===== config.mk =====
export PLATFORM = asap7
export DESIGN_NAME = camera_capture
export DESIGN_NICKNAME = d
export VERILOG_FILES = /design/src/rtl/cam_pkg.sv /design/src/rtl/cam_sync.sv /design/src/rtl/camera_capture.sv
export SDC_FILE = /design/constraint.sdc
export NUM_CORES = 1
export LEC_CHECK = 0
export BUFFER_PORTS_ARGS = -buffer_cell BUFx3_ASAP7_75t_R
export CORE_AREA = 1 1 14.7 14.9
export CORNER = TC
export CTS_CLUSTER_SIZE = 10
export DETAILED_ROUTE_END_ITERATION = 8
export DIE_AREA = 0 0 15.7 15.9
export SETUP_SLACK_MARGIN = 10.0
export SYNTH_ARGS = -nofsm -noshare
export SYNTH_HDL_FRONTEND = slang
export SYNTH_HIERARCHICAL = 1
export SYNTH_MINIMUM_KEEP_SIZE = 0
export SYNTH_SLANG_ARGS = --single-unit

===== constraint.sdc =====
# times in ps, capacitances in fF
create_clock -name CLK -period 310 [get_ports CLK]
set_clock_uncertainty 20 [all_clocks]
set_input_delay 46.5 -clock CLK [delete_from_list [all_inputs] [get_ports CLK]]
set_output_delay 46.5 -clock CLK [all_outputs]
set_load 2 [all_outputs]

===== src/rtl/cam_pkg.sv =====
// cam_pkg: shared types and constants for the camera capture block.
// Holds the capture FSM state enum, default frame geometry, RGB332 colour
// constants and the colour-bar table used by the optional test pattern.
package cam_pkg;

  typedef enum logic [1:0] {
    S_SYNC = 2'd0,  // waiting for a full VSYNC high-low pulse
    S_LINE = 2'd1,  // between lines, waiting for HREF
    S_HI   = 2'd2,  // next byte on the bus is the RGB565 high byte
    S_LO   = 2'd3   // next byte on the bus is the RGB565 low byte
  } cam_state_t;

  localparam int DEF_SCREEN_WIDTH  = 176;
  localparam int DEF_SCREEN_HEIGHT = 144;
  localparam int ADDR_W            = 15;

  localparam logic [ADDR_W-1:0] BAR_WIDTH = 15'd22;

  localparam logic [7:0] RGB_RED     = 8'hE0;
  localparam logic [7:0] RGB_GREEN   = 8'h1C;
  localparam logic [7:0] RGB_BLUE    = 8'h03;
  localparam logic [7:0] RGB_WHITE   = 8'hFF;
  localparam logic [7:0] RGB_YELLOW  = 8'hFC;
  localparam logic [7:0] RGB_CYAN    = 8'h1F;
  localparam logic [7:0] RGB_MAGENTA = 8'hE3;
  localparam logic [7:0] RGB_BLACK   = 8'h00;

  // Eight vertical bars, left to right.
  function automatic logic [7:0] bar_color(input logic [2:0] idx);
    logic [7:0] color;
    case (idx)
      3'd0:    color = RGB_WHITE;
      3'd1:    color = RGB_YELLOW;
      3'd2:    color = RGB_CYAN;
      3'd3:    color = RGB_GREEN;
      3'd4:    color = RGB_MAGENTA;
      3'd5:    color = RGB_RED;
      3'd6:    color = RGB_BLUE;
      3'd7:    color = RGB_BLACK;
      default: color = RGB_BLACK;
    endcase
    return color;
  endfunction

  // Bar number for a pixel column; columns past the last bar stay on bar 7.
  function automatic logic [2:0] bar_index(input logic [ADDR_W-1:0] x);
    logic [ADDR_W-1:0] q;
    q = x / BAR_WIDTH;
    if (q > 15'd7) begin
      return 3'd7;
    end else begin
      return q[2:0];
    end
  endfunction

endpackage


===== src/rtl/cam_sync.sv =====
// cam_sync: brings the camera bus into the CLK domain.
// PCLK, HREF, VSYNC and DATA share one 2-flop synchronizer so their relative
// timing is preserved; a third register on PCLK yields a rising-edge strobe.
module cam_sync (
  input  logic       clk,
  input  logic       reset_n,
  input  logic       cam_pclk,
  input  logic       cam_href,
  input  logic       cam_vsync,
  input  logic [7:0] cam_data,
  output logic       pclk_rise_s,
  output logic       href_s,
  output logic       vsync_s,
  output logic [7:0] data_s
);

  logic [10:0] stage1_r;
  logic [10:0] stage2_r;
  logic        pclk_prev_r;

  // Two synchronizer stages for the whole bus plus the PCLK history bit.
  always_ff @(posedge clk) begin
    if (!reset_n) begin
      stage1_r    <= 11'd0;
      stage2_r    <= 11'd0;
      pclk_prev_r <= 1'b0;
    end else begin
      stage1_r    <= {cam_pclk, cam_href, cam_vsync, cam_data};
      stage2_r    <= stage1_r;
      pclk_prev_r <= stage2_r[10];
    end
  end

  assign pclk_rise_s = stage2_r[10] & ~pclk_prev_r;
  assign href_s      = stage2_r[9];
  assign vsync_s     = stage2_r[8];
  assign data_s      = stage2_r[7:0];

endmodule


===== src/rtl/camera_capture.sv =====
// camera_capture: captures RGB565 camera lines into an RGB332 frame buffer.
// Bytes are sampled on synchronized PCLK rising edges; each completed pixel
// produces a one-cycle W_EN with its address x + y*SCREEN_WIDTH.
// Build option: define CAM_TEST_PATTERN_EN to replace the pixel value with
// eight vertical colour bars (timing, W_EN and W_ADDR are unaffected).
module camera_capture
  import cam_pkg::*;
#(
  parameter int SCREEN_WIDTH  = DEF_SCREEN_WIDTH,
  parameter int SCREEN_HEIGHT = DEF_SCREEN_HEIGHT
) (
  input  logic              CLK,
  input  logic              RESET_N,
  input  logic              CAM_PCLK,
  input  logic              CAM_HREF,
  input  logic              CAM_VSYNC,
  input  logic [7:0]        CAM_DATA,
  output logic [7:0]        PIXEL_DATA,
  output logic [ADDR_W-1:0] W_ADDR,
  output logic              W_EN,
  output logic              FRAME_DONE,
  output logic              LINE_ERR,
  output logic [7:0]        FRAME_COUNT
);

  localparam logic [ADDR_W-1:0] WIDTH_C  = ADDR_W'(SCREEN_WIDTH);
  localparam logic [ADDR_W-1:0] HEIGHT_C = ADDR_W'(SCREEN_HEIGHT);

  logic              pclk_rise_s;
  logic              href_s;
  logic              vsync_s;
  logic [7:0]        data_s;

  cam_state_t        state_r;
  logic [5:0]        hi_r;          // only the high-byte bits kept in RGB332
  logic [ADDR_W-1:0] x_r;
  logic [ADDR_W-1:0] y_r;
  logic [ADDR_W-1:0] line_base_r;   // tracks y_r * SCREEN_WIDTH
  logic              href_prev_r;
  logic              vsync_prev_r;
  logic [7:0]        pixel_r;
  logic [ADDR_W-1:0] addr_r;
  logic              w_en_r;
  logic              frame_done_r;
  logic              line_err_r;
  logic [7:0]        frame_count_r;

  logic              href_rise_s;
  logic              href_fall_s;
  logic              vsync_rise_s;
  logic              vsync_fall_s;
  logic              byte_s;
  logic              x_in_range_s;
  logic              y_in_range_s;
  logic [7:0]        pixel_next_s;

  cam_sync u_sync (
    .clk         (CLK),
    .reset_n     (RESET_N),
    .cam_pclk    (CAM_PCLK),
    .cam_href    (CAM_HREF),
    .cam_vsync   (CAM_VSYNC),
    .cam_data    (CAM_DATA),
    .pclk_rise_s (pclk_rise_s),
    .href_s      (href_s),
    .vsync_s     (vsync_s),
    .data_s      (data_s)
  );

  // HREF/VSYNC are level-tracked every CLK so the line state is settled
  // before the first byte's PCLK edge arrives; bytes need a PCLK edge.
  assign href_rise_s  = href_s & ~href_prev_r;
  assign href_fall_s  = ~href_s & href_prev_r;
  assign vsync_rise_s = vsync_s & ~vsync_prev_r;
  assign vsync_fall_s = ~vsync_s & vsync_prev_r;
  assign byte_s       = pclk_rise_s & href_s;
  assign x_in_range_s = (x_r < WIDTH_C);
  assign y_in_range_s = (y_r < HEIGHT_C);

`ifdef CAM_TEST_PATTERN_EN
  assign pixel_next_s = bar_color(bar_index(x_r));
`else
  assign pixel_next_s = {hi_r, data_s[4:3]};
`endif

  // Capture FSM with counters and registered frame-buffer outputs.
  always_ff @(posedge CLK) begin
    if (!RESET_N) begin
      state_r       <= S_SYNC;
      hi_r          <= 6'd0;
      x_r           <= 15'd0;
      y_r           <= 15'd0;
      line_base_r   <= 15'd0;
      href_prev_r   <= 1'b0;
      vsync_prev_r  <= 1'b0;
      pixel_r       <= 8'd0;
      addr_r        <= 15'd0;
      w_en_r        <= 1'b0;
      frame_done_r  <= 1'b0;
      line_err_r    <= 1'b0;
      frame_count_r <= 8'd0;
    end else begin
      w_en_r       <= 1'b0;
      frame_done_r <= 1'b0;
      href_prev_r  <= href_s;
      vsync_prev_r <= vsync_s;

      if (vsync_rise_s) begin
        // A new frame boundary always wins; any partial line is abandoned.
        if (state_r != S_SYNC) begin
          frame_done_r  <= 1'b1;
          frame_count_r <= frame_count_r + 8'd1;
        end
        state_r     <= S_SYNC;
        x_r         <= 15'd0;
        y_r         <= 15'd0;
        line_base_r <= 15'd0;
      end else begin
        case (state_r)
          S_SYNC: begin
            x_r         <= 15'd0;
            y_r         <= 15'd0;
            line_base_r <= 15'd0;
            if (vsync_fall_s) begin
              state_r <= S_LINE;
            end
          end

          S_LINE: begin
            if (href_rise_s) begin
              state_r <= S_HI;
            end
          end

          S_HI: begin
            if (href_fall_s) begin
              x_r <= 15'd0;
              if (y_in_range_s) begin
                y_r         <= y_r + 15'd1;
                line_base_r <= line_base_r + WIDTH_C;
              end
              state_r <= S_LINE;
            end else if (byte_s) begin
              hi_r    <= {data_s[7:5], data_s[2:0]};
              state_r <= S_LO;
            end
          end

          S_LO: begin
            if (href_fall_s) begin
              // Odd byte count: the dangling high byte is simply dropped.
              line_err_r <= 1'b1;
              x_r        <= 15'd0;
              if (y_in_range_s) begin
                y_r         <= y_r + 15'd1;
                line_base_r <= line_base_r + WIDTH_C;
              end
              state_r <= S_LINE;
            end else if (byte_s) begin
              if (x_in_range_s && y_in_range_s) begin
                w_en_r  <= 1'b1;
                pixel_r <= pixel_next_s;
                addr_r  <= line_base_r + x_r;
              end
              if (x_in_range_s) begin
                x_r <= x_r + 15'd1;
              end
              state_r <= S_HI;
            end
          end

          default: begin
            state_r <= S_SYNC;
          end
        endcase
      end
    end
  end

  assign PIXEL_DATA  = pixel_r;
  assign W_ADDR      = addr_r;
  assign W_EN        = w_en_r;
  assign FRAME_DONE  = frame_done_r;
  assign LINE_ERR    = line_err_r;
  assign FRAME_COUNT = frame_count_r;

endmodule

==> results.rst, run 1 <==
.. list-table::
   :header-rows: 1

   * - Metric
     - Value
   * - Result of the run
     - completed
   * - Most frequent standard cell in the layout excluding fill and tap cells
     - DFFHQNx1_ASAP7_75t_R
   * - Max capacitance violation total
     - 0
   * - Clock buffers created by TritonCTS
     - 9
   * - Post-Route WL
     - 1.180 mm
   * - Largest fanout of any net on the critical path
     - 4
   * - Synthesized net count
     - 574
   * - Die ar.
     - 249.6 sq um
   * - Detailed Route Iter0 Violations
     - 80
   * - Number of warning messages in the yosys log
     - 33
   * - TritonCTS clock tree
     - done
   * - Area growth from synthesis to layout
     - 19.84%
   * - Floorplan die height
     - 15.90 microns
   * - Critical path class
     - flip-flop to flip-flop
   * - Most frequent cells in the layout
     - DFFHQNx1_ASAP7_75t_R, BUFx3_ASAP7_75t_R, INVx1_ASAP7_75t_R
   * - Post-route clock period utilization
     - 96.88%
   * - Die width
     - 15.70 microns
   * - Core area
     - 188.1 sq um
   * - Part of the power in registers
     - 59.6%
   * - Origin of the worst setup path
     - state_r[1]
   * - Tmin final
     - 300.3 ps
   * - Worst IR drop on VDD
     - 2.417 mV
   * - Std-Cell Rows
     - 51
   * - Reg2Reg Launch Point
     - state_r[1]
   * - Clock latency on the worst-skew pair
     - 68 ps
   * - Number of cells in the finished layout apart from fillers
     - 772
   * - Fraction of the yosys area taken by sequential cells
     - 42.82%
   * - Post-detailed-route DRC marker count
     - 0
   * - Pwr Density
     - 7876 nW/um^2
   * - Share of power burned in the clock network
     - 36.2%
   * - Vias after detailed routing
     - 4676
   * - Share of layout cells above drive strength 1
     - 44.78%
   * - Post-synthesis instance area
     - 73.54 sq um
   * - Maximum clock frequency
     - 3.330 GHz
   * - Max clock buf depth
     - 2
   * - Diodes inserted
     - 0
   * - Rel. slew slack
     - 59.29%
   * - Slew of the pin with the lowest slew margin
     - 130.3 ps
   * - GRT Total Usage
     - 6.042%
   * - Routed via count divided by cell count
     - 6.057
   * - Internal power consumption
     - 0.0005350 W
   * - Leak pwr
     - 94.52 nW
   * - Share of total power consumed by net switching
     - 22.91%
   * - Unrepaired setup endpoints after global routing
     - yes
   * - Avg WL per Cell
     - 1.528 microns
   * - Yosys reg bits
     - 108
   * - Total overflow reported by the global router
     - 0
   * - Wire length of the first global-routing pass
     - 1.992 mm
   * - Largest net degree at the start of global routing
     - 62
   * - Final weighted congestion in routability-driven placement
     - 0.5181
   * - Critical path data required time
     - 345 ps
   * - Net count reported at finish
     - 679
   * - Worst-case hold slack
     - 6.117 ps
   * - Worst-path clk slew
     - 32 ps
   * - DRT Pass-1 Iters
     - 4
   * - Post-route antenna net violation count
     - 0
   * - Placed wire-length estimate after detailed placement
     - 865.8 microns
   * - Number of slew-limit violations in the final report
     - 0
   * - Net Sw Power
     - 0.0001590 W
   * - I/O pin total
     - 47
   * - Launching element type of the critical path
     - flip-flop
   * - Number of failing setup endpoints in the final timing report
     - 0
   * - Cell count after synthesis
     - 561
   * - Power share of the combinational group
     - 4.2%
   * - Number of sinks on the clock net
     - 108
   * - Hold Path Origin
     - CAM_DATA[0]
   * - Unique masters post-synth
     - 37
   * - Port Buffers
     - 46
   * - Mean post-synth cell area
     - 0.1311 sq um
   * - CTS Root Cell
     - BUFx4_ASAP7_75t_R
   * - Instance count after placement with tap cells included
     - 719
   * - Worst Path Arrival
     - 336 ps
   * - Worst hold path class
     - primary input to flip-flop
   * - Initial standard-cell utilization of the core
     - 39.09%
   * - Deepest level of the CTS H-tree
     - 3
   * - Number of failing hold endpoints at the final stage
     - 0
   * - Number of global-route vias before repair
     - 4621
   * - Element type at the critical path end
     - flip-flop
## cell usage after synthesis
cell / instances / area (sq um)
DFFHQNx1_ASAP7_75t_R: 108 / 31.49
INVx1_ASAP7_75t_R: 83 / 3.630
NAND2x1_ASAP7_75t_R: 47 / 4.112
AND2x2_ASAP7_75t_R: 43 / 3.762
AND3x1_ASAP7_75t_R: 30 / 2.624
OA211x2_ASAP7_75t_R: 30 / 3.499
BUFx2_ASAP7_75t_R: 29 / 2.114
NOR2x1_ASAP7_75t_R: 23 / 2.012
OR3x1_ASAP7_75t_R: 20 / 1.750
OA21x2_ASAP7_75t_R: 19 / 1.939
OAI21x1_ASAP7_75t_R: 15 / 1.750
XOR2x2_ASAP7_75t_R: 15 / 2.406
XNOR2x2_ASAP7_75t_R: 14 / 2.245
AO21x1_ASAP7_75t_R: 11 / 0.9623
AND4x1_ASAP7_75t_R: 10 / 1.021
AOI21x1_ASAP7_75t_R: 9 / 1.050
OR4x1_ASAP7_75t_R: 9 / 0.9185
OR2x2_ASAP7_75t_R: 8 / 0.6998
AOI211x1_ASAP7_75t_R: 6 / 1.050
BUFx6f_ASAP7_75t_R: 4 / 0.5832
BUFx3_ASAP7_75t_R: 3 / 0.2624
MAJx2_ASAP7_75t_R: 3 / 0.3937
OA22x2_ASAP7_75t_R: 3 / 0.4374
OR5x1_ASAP7_75t_R: 3 / 0.3499
AND3x2_ASAP7_75t_R: 2 / 0.2041
NAND3x1_ASAP7_75t_R: 2 / 0.3208
NOR3x1_ASAP7_75t_R: 2 / 0.3208
AND2x4_ASAP7_75t_R: 1 / 0.1458
AND4x2_ASAP7_75t_R: 1 / 0.1166
AO221x1_ASAP7_75t_R: 1 / 0.1458
AO31x2_ASAP7_75t_R: 1 / 0.2333
AOI221x1_ASAP7_75t_R: 1 / 0.2041
AOI22x1_ASAP7_75t_R: 1 / 0.1458
NOR2x2_ASAP7_75t_R: 1 / 0.1458
OA31x2_ASAP7_75t_R: 1 / 0.2187
OR3x2_ASAP7_75t_R: 1 / 0.1021
XNOR2x1_ASAP7_75t_R: 1 / 0.1750
## path summary, 6_finish.rpt
| path | slack [ps] | cells past startpoint | to |
|---|---|---|---|
| setup / recovery | 10 | 6 | FRAME_COUNT[7] |
| hold / removal | 6 | 4 | u_sync/stage1_r[0] |
| setup reg to reg | 10 | 6 | FRAME_COUNT[7] |
| hold reg to reg | 36 | 2 | u_sync/stage2_r[9] |
## worst max-delay path: stages (launching register included)
cell	delay (ps)
DFFHQNx2_ASAP7_75t_R	78
AND2x4_ASAP7_75t_R	30
OR3x1_ASAP7_75t_R	31
OR4x1_ASAP7_75t_R	40
OR3x2_ASAP7_75t_R	43
OAI21x1_ASAP7_75t_R	15
AND3x2_ASAP7_75t_R	29
## registers in the layout, summed over array words and instances (netlist names)
register and cells:
u_sync/stage1_r 11, vsync_prev_r 1, W_ADDR 15, W_EN 1, x_r 15, hi_r 6
FRAME_COUNT 8, u_sync/stage2_r 11, state_r 2, line_base_r 11, LINE_ERR 1, PIXEL_DATA 8
y_r 15, u_sync/pclk_prev_r 1, href_prev_r 1, FRAME_DONE 1
## stage by stage
stage / cell area, sq um / setup TNS, ps / setup WS, ps / util (%) / power (W)
6_report: 88.14 / 0 / 9.670 / 46.85 / 0.0006941
5_1_grt: 88.14 / 0 / 2.612 / 46.85 / 0.0007137
4_1_cts: 86.55 / 0 / 9.856 / 46.00 / 0.0006980
3_5_place_dp: 82.19 / 0 / 1.418 / 43.69 / 0.0004551
3_3_place_gp: 82.19 / 0 / 4.897 / 43.69 / 0.0004550
2_1_floorplan: 73.89 / -16.44 / -8.226 / - / 0.0004512
## cell families (layout without fill, tap and decap cells)
kind of cell    count (synthesis)  count (layout)  share of synthesized area [%]
compound gates                 98              98                          15.82
xor+xnor                       30              30                          6.562
fa+ha+maj                       3               3                         0.5353
buf+inv                       119             228                          8.961
flops                         108             108                          42.82
simple gates                  203             203                          25.30
## routing by layer
metal / vias to the layer above / GRT usage (%) / wire, microns
M1: 2025 / - / -
M2: 2477 / 13.83 / 519
M3: 138 / 11.78 / 556
M4: 36 / 1.616 / 62
M5: 0 / 2.267 / 43
M6: 0 / 0 / 0
M7: - / 0 / 0
## what timing repair did
| action | CTS | global route |
|---|---|---|
| resized for setup | 1 | 10 |
| endpoints found under the setup margin | 31 | 33 |
| hold buffers | 24 | 3 |
| setup buffers | 2 | 9 |
| pin swaps | 1 | 8 |
| hold endpoints to repair | 14 | 3 |
## cell type report
type / count / area [sq um]
Clock inverter: 4 / 0.8602
Inverter: 83 / 3.645
Sequential cell: 108 / 31.54
Tap cell: 102 / 2.974
Multi-Input combinational cell: 334 / 36.17
Fill cell: 938 / 99.99
Timing Repair Buffer: 130 / 11.39
Clock buffer: 11 / 1.560
## power groups by stage
stage          Combinational (W)  Clock [W]  Sequential [W]
2_1_floorplan          0.0000192          0        0.000432
3_3_place_gp           0.0000229          0        0.000432
3_5_place_dp           0.0000230          0        0.000432
4_1_cts                0.0000282   0.000256        0.000414
5_1_grt                0.0000310   0.000269        0.000414
6_report               0.0000293   0.000251        0.000414
No activity file was read; power rests on OpenSTA's default activity.
==> run 2: changes to the inputs <==
ABC_AREA = 1   (was default)
CORE_AREA = 1 1 15.5 15.7   (was 1 1 14.7 14.9)
DIE_AREA = 0 0 16.5 16.7   (was 0 0 15.7 15.9)
==> run 2 against run 1 <==
  * Critical path depth up 3
  * Clock-buffer cell count down 2
  * Largest power group unchanged
  * Synthesized area up 12%
==> results.rst, run 2 <==
.. list-table::
   :header-rows: 1

   * - Metric
     - Value
   * - Number of warning messages in the yosys log
     - 33 (unchanged)
   * - Max capacitance violation total
     - 0 (unchanged)
   * - Number of cells on the critical path
     - 9 (was 6)
   * - Floorplan die height
     - 16.70 microns (was 15.90 microns)
   * - Reg2Reg Launch Point
     - state_r[1] (unchanged)
   * - Post-route antenna net violation count
     - 0 (unchanged)
   * - Tmin final
     - 287.2 ps (was 300.3 ps)
   * - Clock buffers created by TritonCTS
     - 9 (unchanged)
   * - Critical path data required time
     - 346 ps (was 345 ps)
   * - Placed wire-length estimate after detailed placement
     - 1.003 mm (was 865.8 microns)
   * - Hold Path Origin
     - RESET_N (was CAM_DATA[0])
   * - Cell count after synthesis
     - 668 (was 561)
   * - Most frequent cells in the layout
     - DFFHQNx1_ASAP7_75t_R, INVx1_ASAP7_75t_R, NOR2x1_ASAP7_75t_R (was DFFHQNx1_ASAP7_75t_R, BUFx3_ASAP7_75t_R, INVx1_ASAP7_75t_R)
   * - Detailed Route Iter0 Violations
     - 70 (was 80)
   * - Number of buffer and inverter instances along the worst setup path
     - 1 (was 0)
   * - Number of failing setup endpoints in the final timing report
     - 0 (unchanged)
   * - Yosys reg bits
     - 108 (unchanged)
   * - Post-route clock period utilization
     - 92.65% (was 96.88%)
   * - Cell type with the largest total area after synthesis
     - DFFHQNx1_ASAP7_75t_R (unchanged)
   * - Mean post-synth cell area
     - 0.1230 sq um (was 0.1311 sq um)
   * - Avg WL per Cell
     - 1.493 microns (was 1.528 microns)
   * - Leak pwr
     - 92.98 nW (was 94.52 nW)
   * - Worst IR drop on VDD
     - 2.078 mV (was 2.417 mV)
   * - Worst Path Arrival
     - 323 ps (was 336 ps)
   * - Max clock buf depth
     - 2 (unchanged)
   * - Number of sinks on the clock net
     - 108 (unchanged)
   * - Number of failing hold endpoints at the final stage
     - 0 (unchanged)
   * - Vias after detailed routing
     - 5139 (was 4676)
   * - Std-Cell Rows
     - 54 (was 51)
   * - Rel. slew slack
     - 76.53% (was 59.29%)
   * - Storage cell area
     - 31.52 sq um (was 31.54 sq um)
   * - Unique masters post-synth
     - 32 (was 37)
   * - Net count reported at finish
     - 769 (was 679)
   * - Critical path cell sequence
     - NAND2x2, INVx4, NOR2x1, AND2x2, NAND2x1, NOR2x1, AND2x2, OAI21x1, NOR2x1 (was AND2x4, OR3x1, OR4x1, OR3x2, OAI21x1, AND3x2)
   * - Fraction of registers with async set/reset
     - 0% (unchanged)
   * - Port Buffers
     - 46 (unchanged)
   * - Most common cell type on the critical path
     - NOR2x1_ASAP7_75t_R
   * - Post-Route WL
     - 1.297 mm (was 1.180 mm)
   * - Die width
     - 16.50 microns (was 15.70 microns)
   * - Register-to-Register Path Depth
     - 9 (was 6)
   * - Synth top area share
     - 38.34% (was 42.82%)
   * - DRT Pass-1 Iters
     - 3 (was 4)
   * - Most frequent standard cell in the layout excluding fill and tap cells
     - DFFHQNx1_ASAP7_75t_R (unchanged)
   * - Diodes inserted
     - 0 (unchanged)
   * - Slowest stage cell, crit path
     - DFFHQNx2_ASAP7_75t_R (unchanged)
   * - Pwr Density
     - 7727 nW/um^2 (was 7876 nW/um^2)
   * - Unrepaired setup endpoints after global routing
     - no (was yes)
   * - Number of filler cells placed in the layout
     - 1063 (was 938)
   * - Worst hold path class
     - primary input to flip-flop (unchanged)
   * - Overall power after layout
     - 0.0007309 W (was 0.0006941 W)
   * - Post-detailed-route DRC marker count
     - 0 (unchanged)
   * - Worst path top cell family by delay
     - simple AND/OR/NAND/NOR gates (unchanged)
   * - Result of the run
     - completed (unchanged)
   * - M3 wirelength from detailed routing
     - 653 microns (was 556 microns)
   * - GRT Total Usage
     - 6.027% (was 6.042%)
   * - Total overflow reported by the global router
     - 0 (unchanged)
   * - Routed via count divided by cell count
     - 5.914 (was 6.057)
   * - Launching element type of the critical path
     - flip-flop (unchanged)
   * - Predominant post-synthesis flop cell
     - DFFHQNx1_ASAP7_75t_R (unchanged)
   * - Initial standard-cell utilization of the core
     - 38.93% (was 39.09%)
   * - Fraction of the yosys area taken by sequential cells
     - 38.34% (was 42.82%)
   * - Largest fanout of any net on the critical path
     - 6 (was 4)
   * - Hold Path Stages
     - 2 (was 4)
   * - FF-to-FF setup slack
     - 23 ps (was 10 ps)
   * - Worst-path clk slew
     - 36 ps (was 32 ps)
   * - I/O pin total
     - 47 (unchanged)
   * - Area growth from synthesis to layout
     - 15.16% (was 19.84%)
   * - Critical register-to-register path endpoint
     - FRAME_COUNT[4] (was FRAME_COUNT[7])
   * - Final weighted congestion in routability-driven placement
     - 0.5471 (was 0.5181)
   * - Most instantiated cells after synthesis
     - DFFHQNx1_ASAP7_75t_R, INVx1_ASAP7_75t_R, NOR2x1_ASAP7_75t_R (was DFFHQNx1_ASAP7_75t_R, INVx1_ASAP7_75t_R, NAND2x1_ASAP7_75t_R)
   * - Hold Path End
     - hi_r[5] (was u_sync/stage1_r[0])
   * - Post-synthesis instance area
     - 82.14 sq um (was 73.54 sq um)
   * - Maximum clock frequency
     - 3.482 GHz (was 3.330 GHz)
   * - Synthesized net count
     - 681 (was 574)
   * - TritonCTS clock tree
     - done (unchanged)
   * - M2 WL
     - 550 microns (was 519 microns)
   * - Most common cell in the netlist
     - DFFHQNx1_ASAP7_75t_R (unchanged)
   * - Number of slew-limit violations in the final report
     - 0 (unchanged)
   * - Deepest level of the CTS H-tree
     - 3 (unchanged)
   * - Slew of the pin with the lowest slew margin
     - 75.11 ps (was 130.3 ps)
   * - Critical path class
     - flip-flop to flip-flop (unchanged)
   * - Element type at the critical path end
     - flip-flop (unchanged)
   * - Final core utilization
     - 44.83% (was 46.85%)
   * - Clock latency on the worst-skew pair
     - 69 ps (was 68 ps)
   * - Share of layout cells above drive strength 1
     - 32.59% (was 44.78%)
   * - Slowest cell delay on critical path
     - 83 ps (was 78 ps)
   * - Core area
     - 211.0 sq um (was 188.1 sq um)
   * - Number of global-route vias before repair
     - 5005 (was 4621)
   * - Wire length of the first global-routing pass
     - 2.216 mm (was 1.992 mm)
   * - Leading post-synthesis cells by cell area
     - DFFHQNx1_ASAP7_75t_R, NOR2x1_ASAP7_75t_R, NAND2x1_ASAP7_75t_R (was DFFHQNx1_ASAP7_75t_R, NAND2x1_ASAP7_75t_R, AND2x2_ASAP7_75t_R)
   * - CTS Root Cell
     - BUFx4_ASAP7_75t_R (unchanged)
   * - M4 routed wirelength
     - 61 microns (was 62 microns)
   * - Largest net degree at the start of global routing
     - 25 (was 62)
   * - Multi-input logic area
     - 43.19 sq um (was 36.17 sq um)
   * - Die ar.
     - 275.6 sq um (was 249.6 sq um)
==> run 2: metal layers <==
metal | up-vias | part of all wire, % | GRT usage, %
M1 | 2251 | - | -
M2 | 2731 | 42 | 13.65
M3 | 122 | 50 | 12.43
M4 | 35 | 4.7 | 1.637
M5 | 0 | 2.5 | 1.537
M6 | 0 | 0 | 0
M7 | - | 0 | 0
==> run 2: stage by stage <==
stage / setup WS (ps) / cells / cell area, sq um / setup TNS, ps / hold WS, ps
after floorplan: -8.906 / 668 / 82.17 / -60.43 / 27.95
after global placement: 17.13 / 819 / 89.30 / 0 / 29.03
after detailed placement: 16.01 / 819 / 89.30 / 0 / 29.11
after CTS: 13.03 / 868 / 94.33 / 0 / 6.304
after global routing: 10.84 / 869 / 94.60 / 0 / 7.458
final: 22.80 / 869 / 94.60 / 0 / 8.702
==> run 2: power breakdown <==
group	internal, W	leakage (nW)	switching [W]	total (W)
sequential	0.000414	23.9	0.00000466	0.000419
clock	0.0000734	2.33	0.000165	0.000239
combinational	0.0000281	66.8	0.0000455	0.0000737
==> run 2: worst max-delay path by stage <==
stage	start	to	slack, ps
final	state_r[1]	FRAME_COUNT[4]	23
after global routing	u_sync/stage2_r[10]	W_ADDR[3]	11
after CTS	u_sync/stage2_r[10]	W_ADDR[1]	13
after detailed placement	u_sync/stage2_r[10]	W_ADDR[3]	16
after global placement	u_sync/stage2_r[10]	W_ADDR[2]	17
after floorplan	state_r[1]	x_r[10]	-9
==> run 2: what timing repair did <==
action / in CTS / in global routing
hold buffers: 33 / 0
endpoints found under the hold margin: 11 / 0
resized for setup: 0 / 5
setup buffers: 0 / 1
endpoints found under the setup margin: 0 / 20
==> run 2: logic make-up (layout without fill, tap and decap cells) <==
logic type      count (synthesis)  in the layout  synth area share [%]
xor+xnor                       19             19                 3.710
compound gates                146            146                 19.20
buf+inv                       141            234                 9.247
flops                         108            108                 38.34
simple gates                  254            254                 29.50
==> run 2: area by class of cell <==
| class | instances | share of cell area [%] |
|---|---|---|
| Clock buffer | 9 | 0.9710 |
| Clock inverter | 7 | 1.803 |
| Inverter | 110 | 5.287 |
| Multi-Input combinational cell | 419 | 45.65 |
| Sequential cell | 108 | 33.32 |
| Tap cell | 108 | 3.329 |
| Timing Repair Buffer | 108 | 9.633 |
==> run 3: changes to the inputs <==
BUFFER_PORTS_ARGS = -buffer_cell BUFx2_ASAP7_75t_R   (was -buffer_cell BUFx3_ASAP7_75t_R)
GPL_TIMING_DRIVEN = 0   (was default)
==> run 3 against run 2 <==
  * Via count up 1.4%
  * Final area up 0.88%
  * Fmax down 1.3%
  * Sequential power about the same
  * Routed wire length up 5.2%
  * Utilization up 0.39 points
  * Critical path depth down 1
==> results.rst, run 3 (same netlist as run 2, synthesis figures left out) <==
.. list-table::
   :header-rows: 1

   * - Metric
     - Value
   * - DRT Pass-1 Iters
     - 4 (was 3)
   * - Number of buffer and inverter instances along the worst setup path
     - 1 (unchanged)
   * - Die ar.
     - 275.6 sq um (unchanged)
   * - Area of all placed cells without fillers
     - 95.43 sq um (was 94.60 sq um)
   * - Element type at the critical path end
     - flip-flop (unchanged)
   * - Clock buffers created by TritonCTS
     - 9 (unchanged)
   * - Share of total power consumed by net switching
     - 29.56% (was 29.49%)
   * - Most common cell type on the critical path
     - NAND2x1_ASAP7_75t_R (was NOR2x1_ASAP7_75t_R)
   * - Most frequent standard cell in the layout excluding fill and tap cells
     - DFFHQNx1_ASAP7_75t_R (unchanged)
   * - Post-Route WL
     - 1.364 mm (was 1.297 mm)
   * - Critical path cell sequence
     - NAND2x1, NOR3x1, NAND2x1, NOR2x2, AOI21x1, BUFx6f, AND2x2, OA21x2 (was NAND2x2, INVx4, NOR2x1, AND2x2, NAND2x1, NOR2x1, AND2x2, OAI21x1, NOR2x1)
   * - Unrepaired setup endpoints after global routing
     - yes (was no)
   * - TritonCTS clock tree
     - done (unchanged)
   * - Diodes inserted
     - 0 (unchanged)
   * - Initial standard-cell utilization of the core
     - 38.93% (unchanged)
   * - Origin of the worst setup path
     - y_r[13] (was state_r[1])
   * - Number of cells in the finished layout apart from fillers
     - 884 (was 869)
   * - CTS Root Cell
     - BUFx4_ASAP7_75t_R (unchanged)
   * - Core area
     - 211.0 sq um (unchanged)
   * - Post-route setup slack
     - 18.99 ps (was 22.80 ps)
   * - GRT Total Usage
     - 6.288% (was 6.027%)
   * - Floorplan die height
     - 16.70 microns (unchanged)
   * - Worst path top cell family by delay
     - simple AND/OR/NAND/NOR gates (unchanged)
   * - Final weighted congestion in routability-driven placement
     - 0.5419 (was 0.5471)
   * - Critical path data required time
     - 349 ps (was 346 ps)
   * - Worst hold path class
     - primary input to flip-flop (unchanged)
   * - Instance count after placement with tap cells included
     - 822 (was 819)
   * - I/O pin total
     - 47 (unchanged)
   * - Avg WL per Cell
     - 1.543 microns (was 1.493 microns)
   * - Slowest stage cell, crit path
     - DFFHQNx1_ASAP7_75t_R (was DFFHQNx2_ASAP7_75t_R)
   * - Dpl ws
     - -38.25 ps (was 16.01 ps)
   * - Pwr Density
     - 7712 nW/um^2 (was 7727 nW/um^2)
   * - Std-Cell Rows
     - 54 (unchanged)
   * - Total placed instance area
     - 88.68 sq um (was 89.30 sq um)
   * - Worst Path Arrival
     - 330 ps (was 323 ps)
   * - Result of the run
     - completed (unchanged)
   * - Port Buffers
     - 46 (unchanged)
   * - Maximum clock frequency
     - 3.436 GHz (was 3.482 GHz)
   * - Power share of the combinational group
     - 11.1% (was 10.1%)
   * - Detailed Route Iter0 Violations
     - 52 (was 70)
   * - Number of slew-limit violations in the final report
     - 0 (unchanged)
   * - Slew of the pin with the lowest slew margin
     - 86.88 ps (was 75.11 ps)
   * - Share of layout cells above drive strength 1
     - 34.54% (was 32.59%)
   * - Post-route antenna net violation count
     - 0 (unchanged)
   * - Max capacitance violation total
     - 0 (unchanged)
   * - Die width
     - 16.50 microns (unchanged)
   * - Deepest level of the CTS H-tree
     - 3 (unchanged)
   * - Vias after detailed routing
     - 5211 (was 5139)
   * - Number of failing setup endpoints in the final timing report
     - 0 (unchanged)
   * - Share of power burned in the clock network
     - 32.2% (was 32.7%)
   * - Number of failing hold endpoints at the final stage
     - 0 (unchanged)
   * - Most frequent cells in the layout
     - DFFHQNx1_ASAP7_75t_R, INVx1_ASAP7_75t_R, BUFx2_ASAP7_75t_R (was DFFHQNx1_ASAP7_75t_R, INVx1_ASAP7_75t_R, NOR2x1_ASAP7_75t_R)
   * - Net Sw Power
     - 0.0002176 W (was 0.0002155 W)
   * - Leak pwr
     - 93.00 nW (was 92.98 nW)
   * - Post-route clock period utilization
     - 93.87% (was 92.65%)
   * - Slowest cell delay on critical path
     - 62 ps (was 83 ps)
   * - Critical path class
     - flip-flop to flip-flop (unchanged)
   * - Net count reported at finish
     - 784 (was 769)
   * - Area growth from synthesis to layout
     - 16.17% (was 15.16%)
   * - Number of global-route vias before repair
     - 5160 (was 5005)
   * - Max clock buf depth
     - 2 (unchanged)
   * - Worst IR drop on VDD
     - 2.348 mV (was 2.078 mV)
   * - Part of the power in registers
     - 56.7% (was 57.3%)
   * - Largest net degree at the start of global routing
     - 22 (was 25)
   * - Clock latency on the worst-skew pair
     - 70 ps (was 69 ps)
   * - Number of sinks on the clock net
     - 108 (unchanged)
   * - Launching element type of the critical path
     - flip-flop (unchanged)
   * - Routed via count divided by cell count
     - 5.895 (was 5.914)
   * - Placed wire-length estimate after detailed placement
     - 1.046 mm (was 1.003 mm)
   * - Reg2Reg Launch Point
     - y_r[13] (was state_r[1])
   * - Worst-path clk slew
     - 35 ps (was 36 ps)
   * - Post-detailed-route DRC marker count
     - 0 (unchanged)
   * - Rel. slew slack
     - 72.85% (was 76.53%)
   * - Total overflow reported by the global router
     - 0 (unchanged)
   * - Hold Path Origin
     - RESET_N (unchanged)
   * - Largest fanout of any net on the critical path
     - 10 (was 6)
   * - Wire length of the first global-routing pass
     - 2.282 mm (was 2.216 mm)
   * - Internal power consumption
     - 0.0005183 W (was 0.0005153 W)
   * - Tmin final
     - 291.0 ps (was 287.2 ps)
==> run 3: cell types whose count changed in the layout (fill, tap and decap cells not counted), sizes merged <==
cell	delta
BUF	+15
CKINVDC	-2
INV	+2
==> run 3: repair_timing <==
| action | in CTS | in global routing |
|---|---|---|
| endpoints found under the hold margin | 13 | 3 |
| hold buffers | 31 | 3 |
| gates resized for setup | 10 | 14 |
| pin swaps | 4 | 6 |
| setup buffers | 8 | 5 |
| endpoints found under the setup margin | 39 | 58 |
==> run 3: cell type report <==
cell class,instances,area [sq um]
Buffer,30,2.741
Clock buffer,9,0.9185
Clock inverter,7,1.341
Fill cell,1097,115.6
Inverter,110,5.030
Multi-Input combinational cell,419,43.59
Sequential cell,108,31.51
Tap cell,108,3.149
Timing Repair Buffer,93,7.144
==> run 3: per-stage QoR <==
stage / power, W / setup TNS, ps / util, % / hold slack (ps)
2_1_floorplan: 0.0004912 / -60.43 / - / 27.95
6_report: 0.0007360 / 0 / 45.23 / 9.332
4_1_cts: 0.0007383 / 0 / 44.67 / 0.08050
3_5_place_dp: 0.0005026 / -445.7 / 42.03 / 28.88
5_1_grt: 0.0007555 / 0 / 45.23 / 4.802
3_3_place_gp: 0.0005021 / -432.5 / 42.03 / 29.05
==> run 3: worst register-to-register path: stages (launching register included) <==
cell and delay [ps]:
DFFHQNx1_ASAP7_75t_R 62, NAND2x1_ASAP7_75t_R 22, NOR3x1_ASAP7_75t_R 16, NAND2x1_ASAP7_75t_R 23
NOR2x2_ASAP7_75t_R 26, AOI21x1_ASAP7_75t_R 36, BUFx6f_ASAP7_75t_R 33, AND2x2_ASAP7_75t_R 23
OA21x2_ASAP7_75t_R 20
==> run 3: worst paths after layout <==
check	endpoint	slack, ps	cells past startpoint
min	u_sync/stage2_r[10]	9	4
max reg2reg	line_base_r[11]	19	8
min reg2reg	u_sync/stage2_r[10]	28	1
max	line_base_r[11]	19	8
==> run 3: layer usage <==
layer	up-vias	global-route usage, %	routed length, microns
M1	2280	-	-
M2	2770	14.13	584
M3	122	13.10	686
M4	39	1.492	58
M5	0	1.786	34
M6	0	0	0
M7	-	0	0
==> run 3: power by group through the flow <==
| stage | sequential, W | clock (W) | combinational, W |
|---|---|---|---|
| 5_1_grt | 0.000417 | 0.000253 | 0.0000859 |
| 6_report | 0.000417 | 0.000237 | 0.0000818 |
| 3_3_place_gp | 0.000436 | 0 | 0.0000664 |
| 2_1_floorplan | 0.000435 | 0 | 0.0000558 |
| 4_1_cts | 0.000417 | 0.000242 | 0.0000792 |
| 3_5_place_dp | 0.000436 | 0 | 0.0000668 |
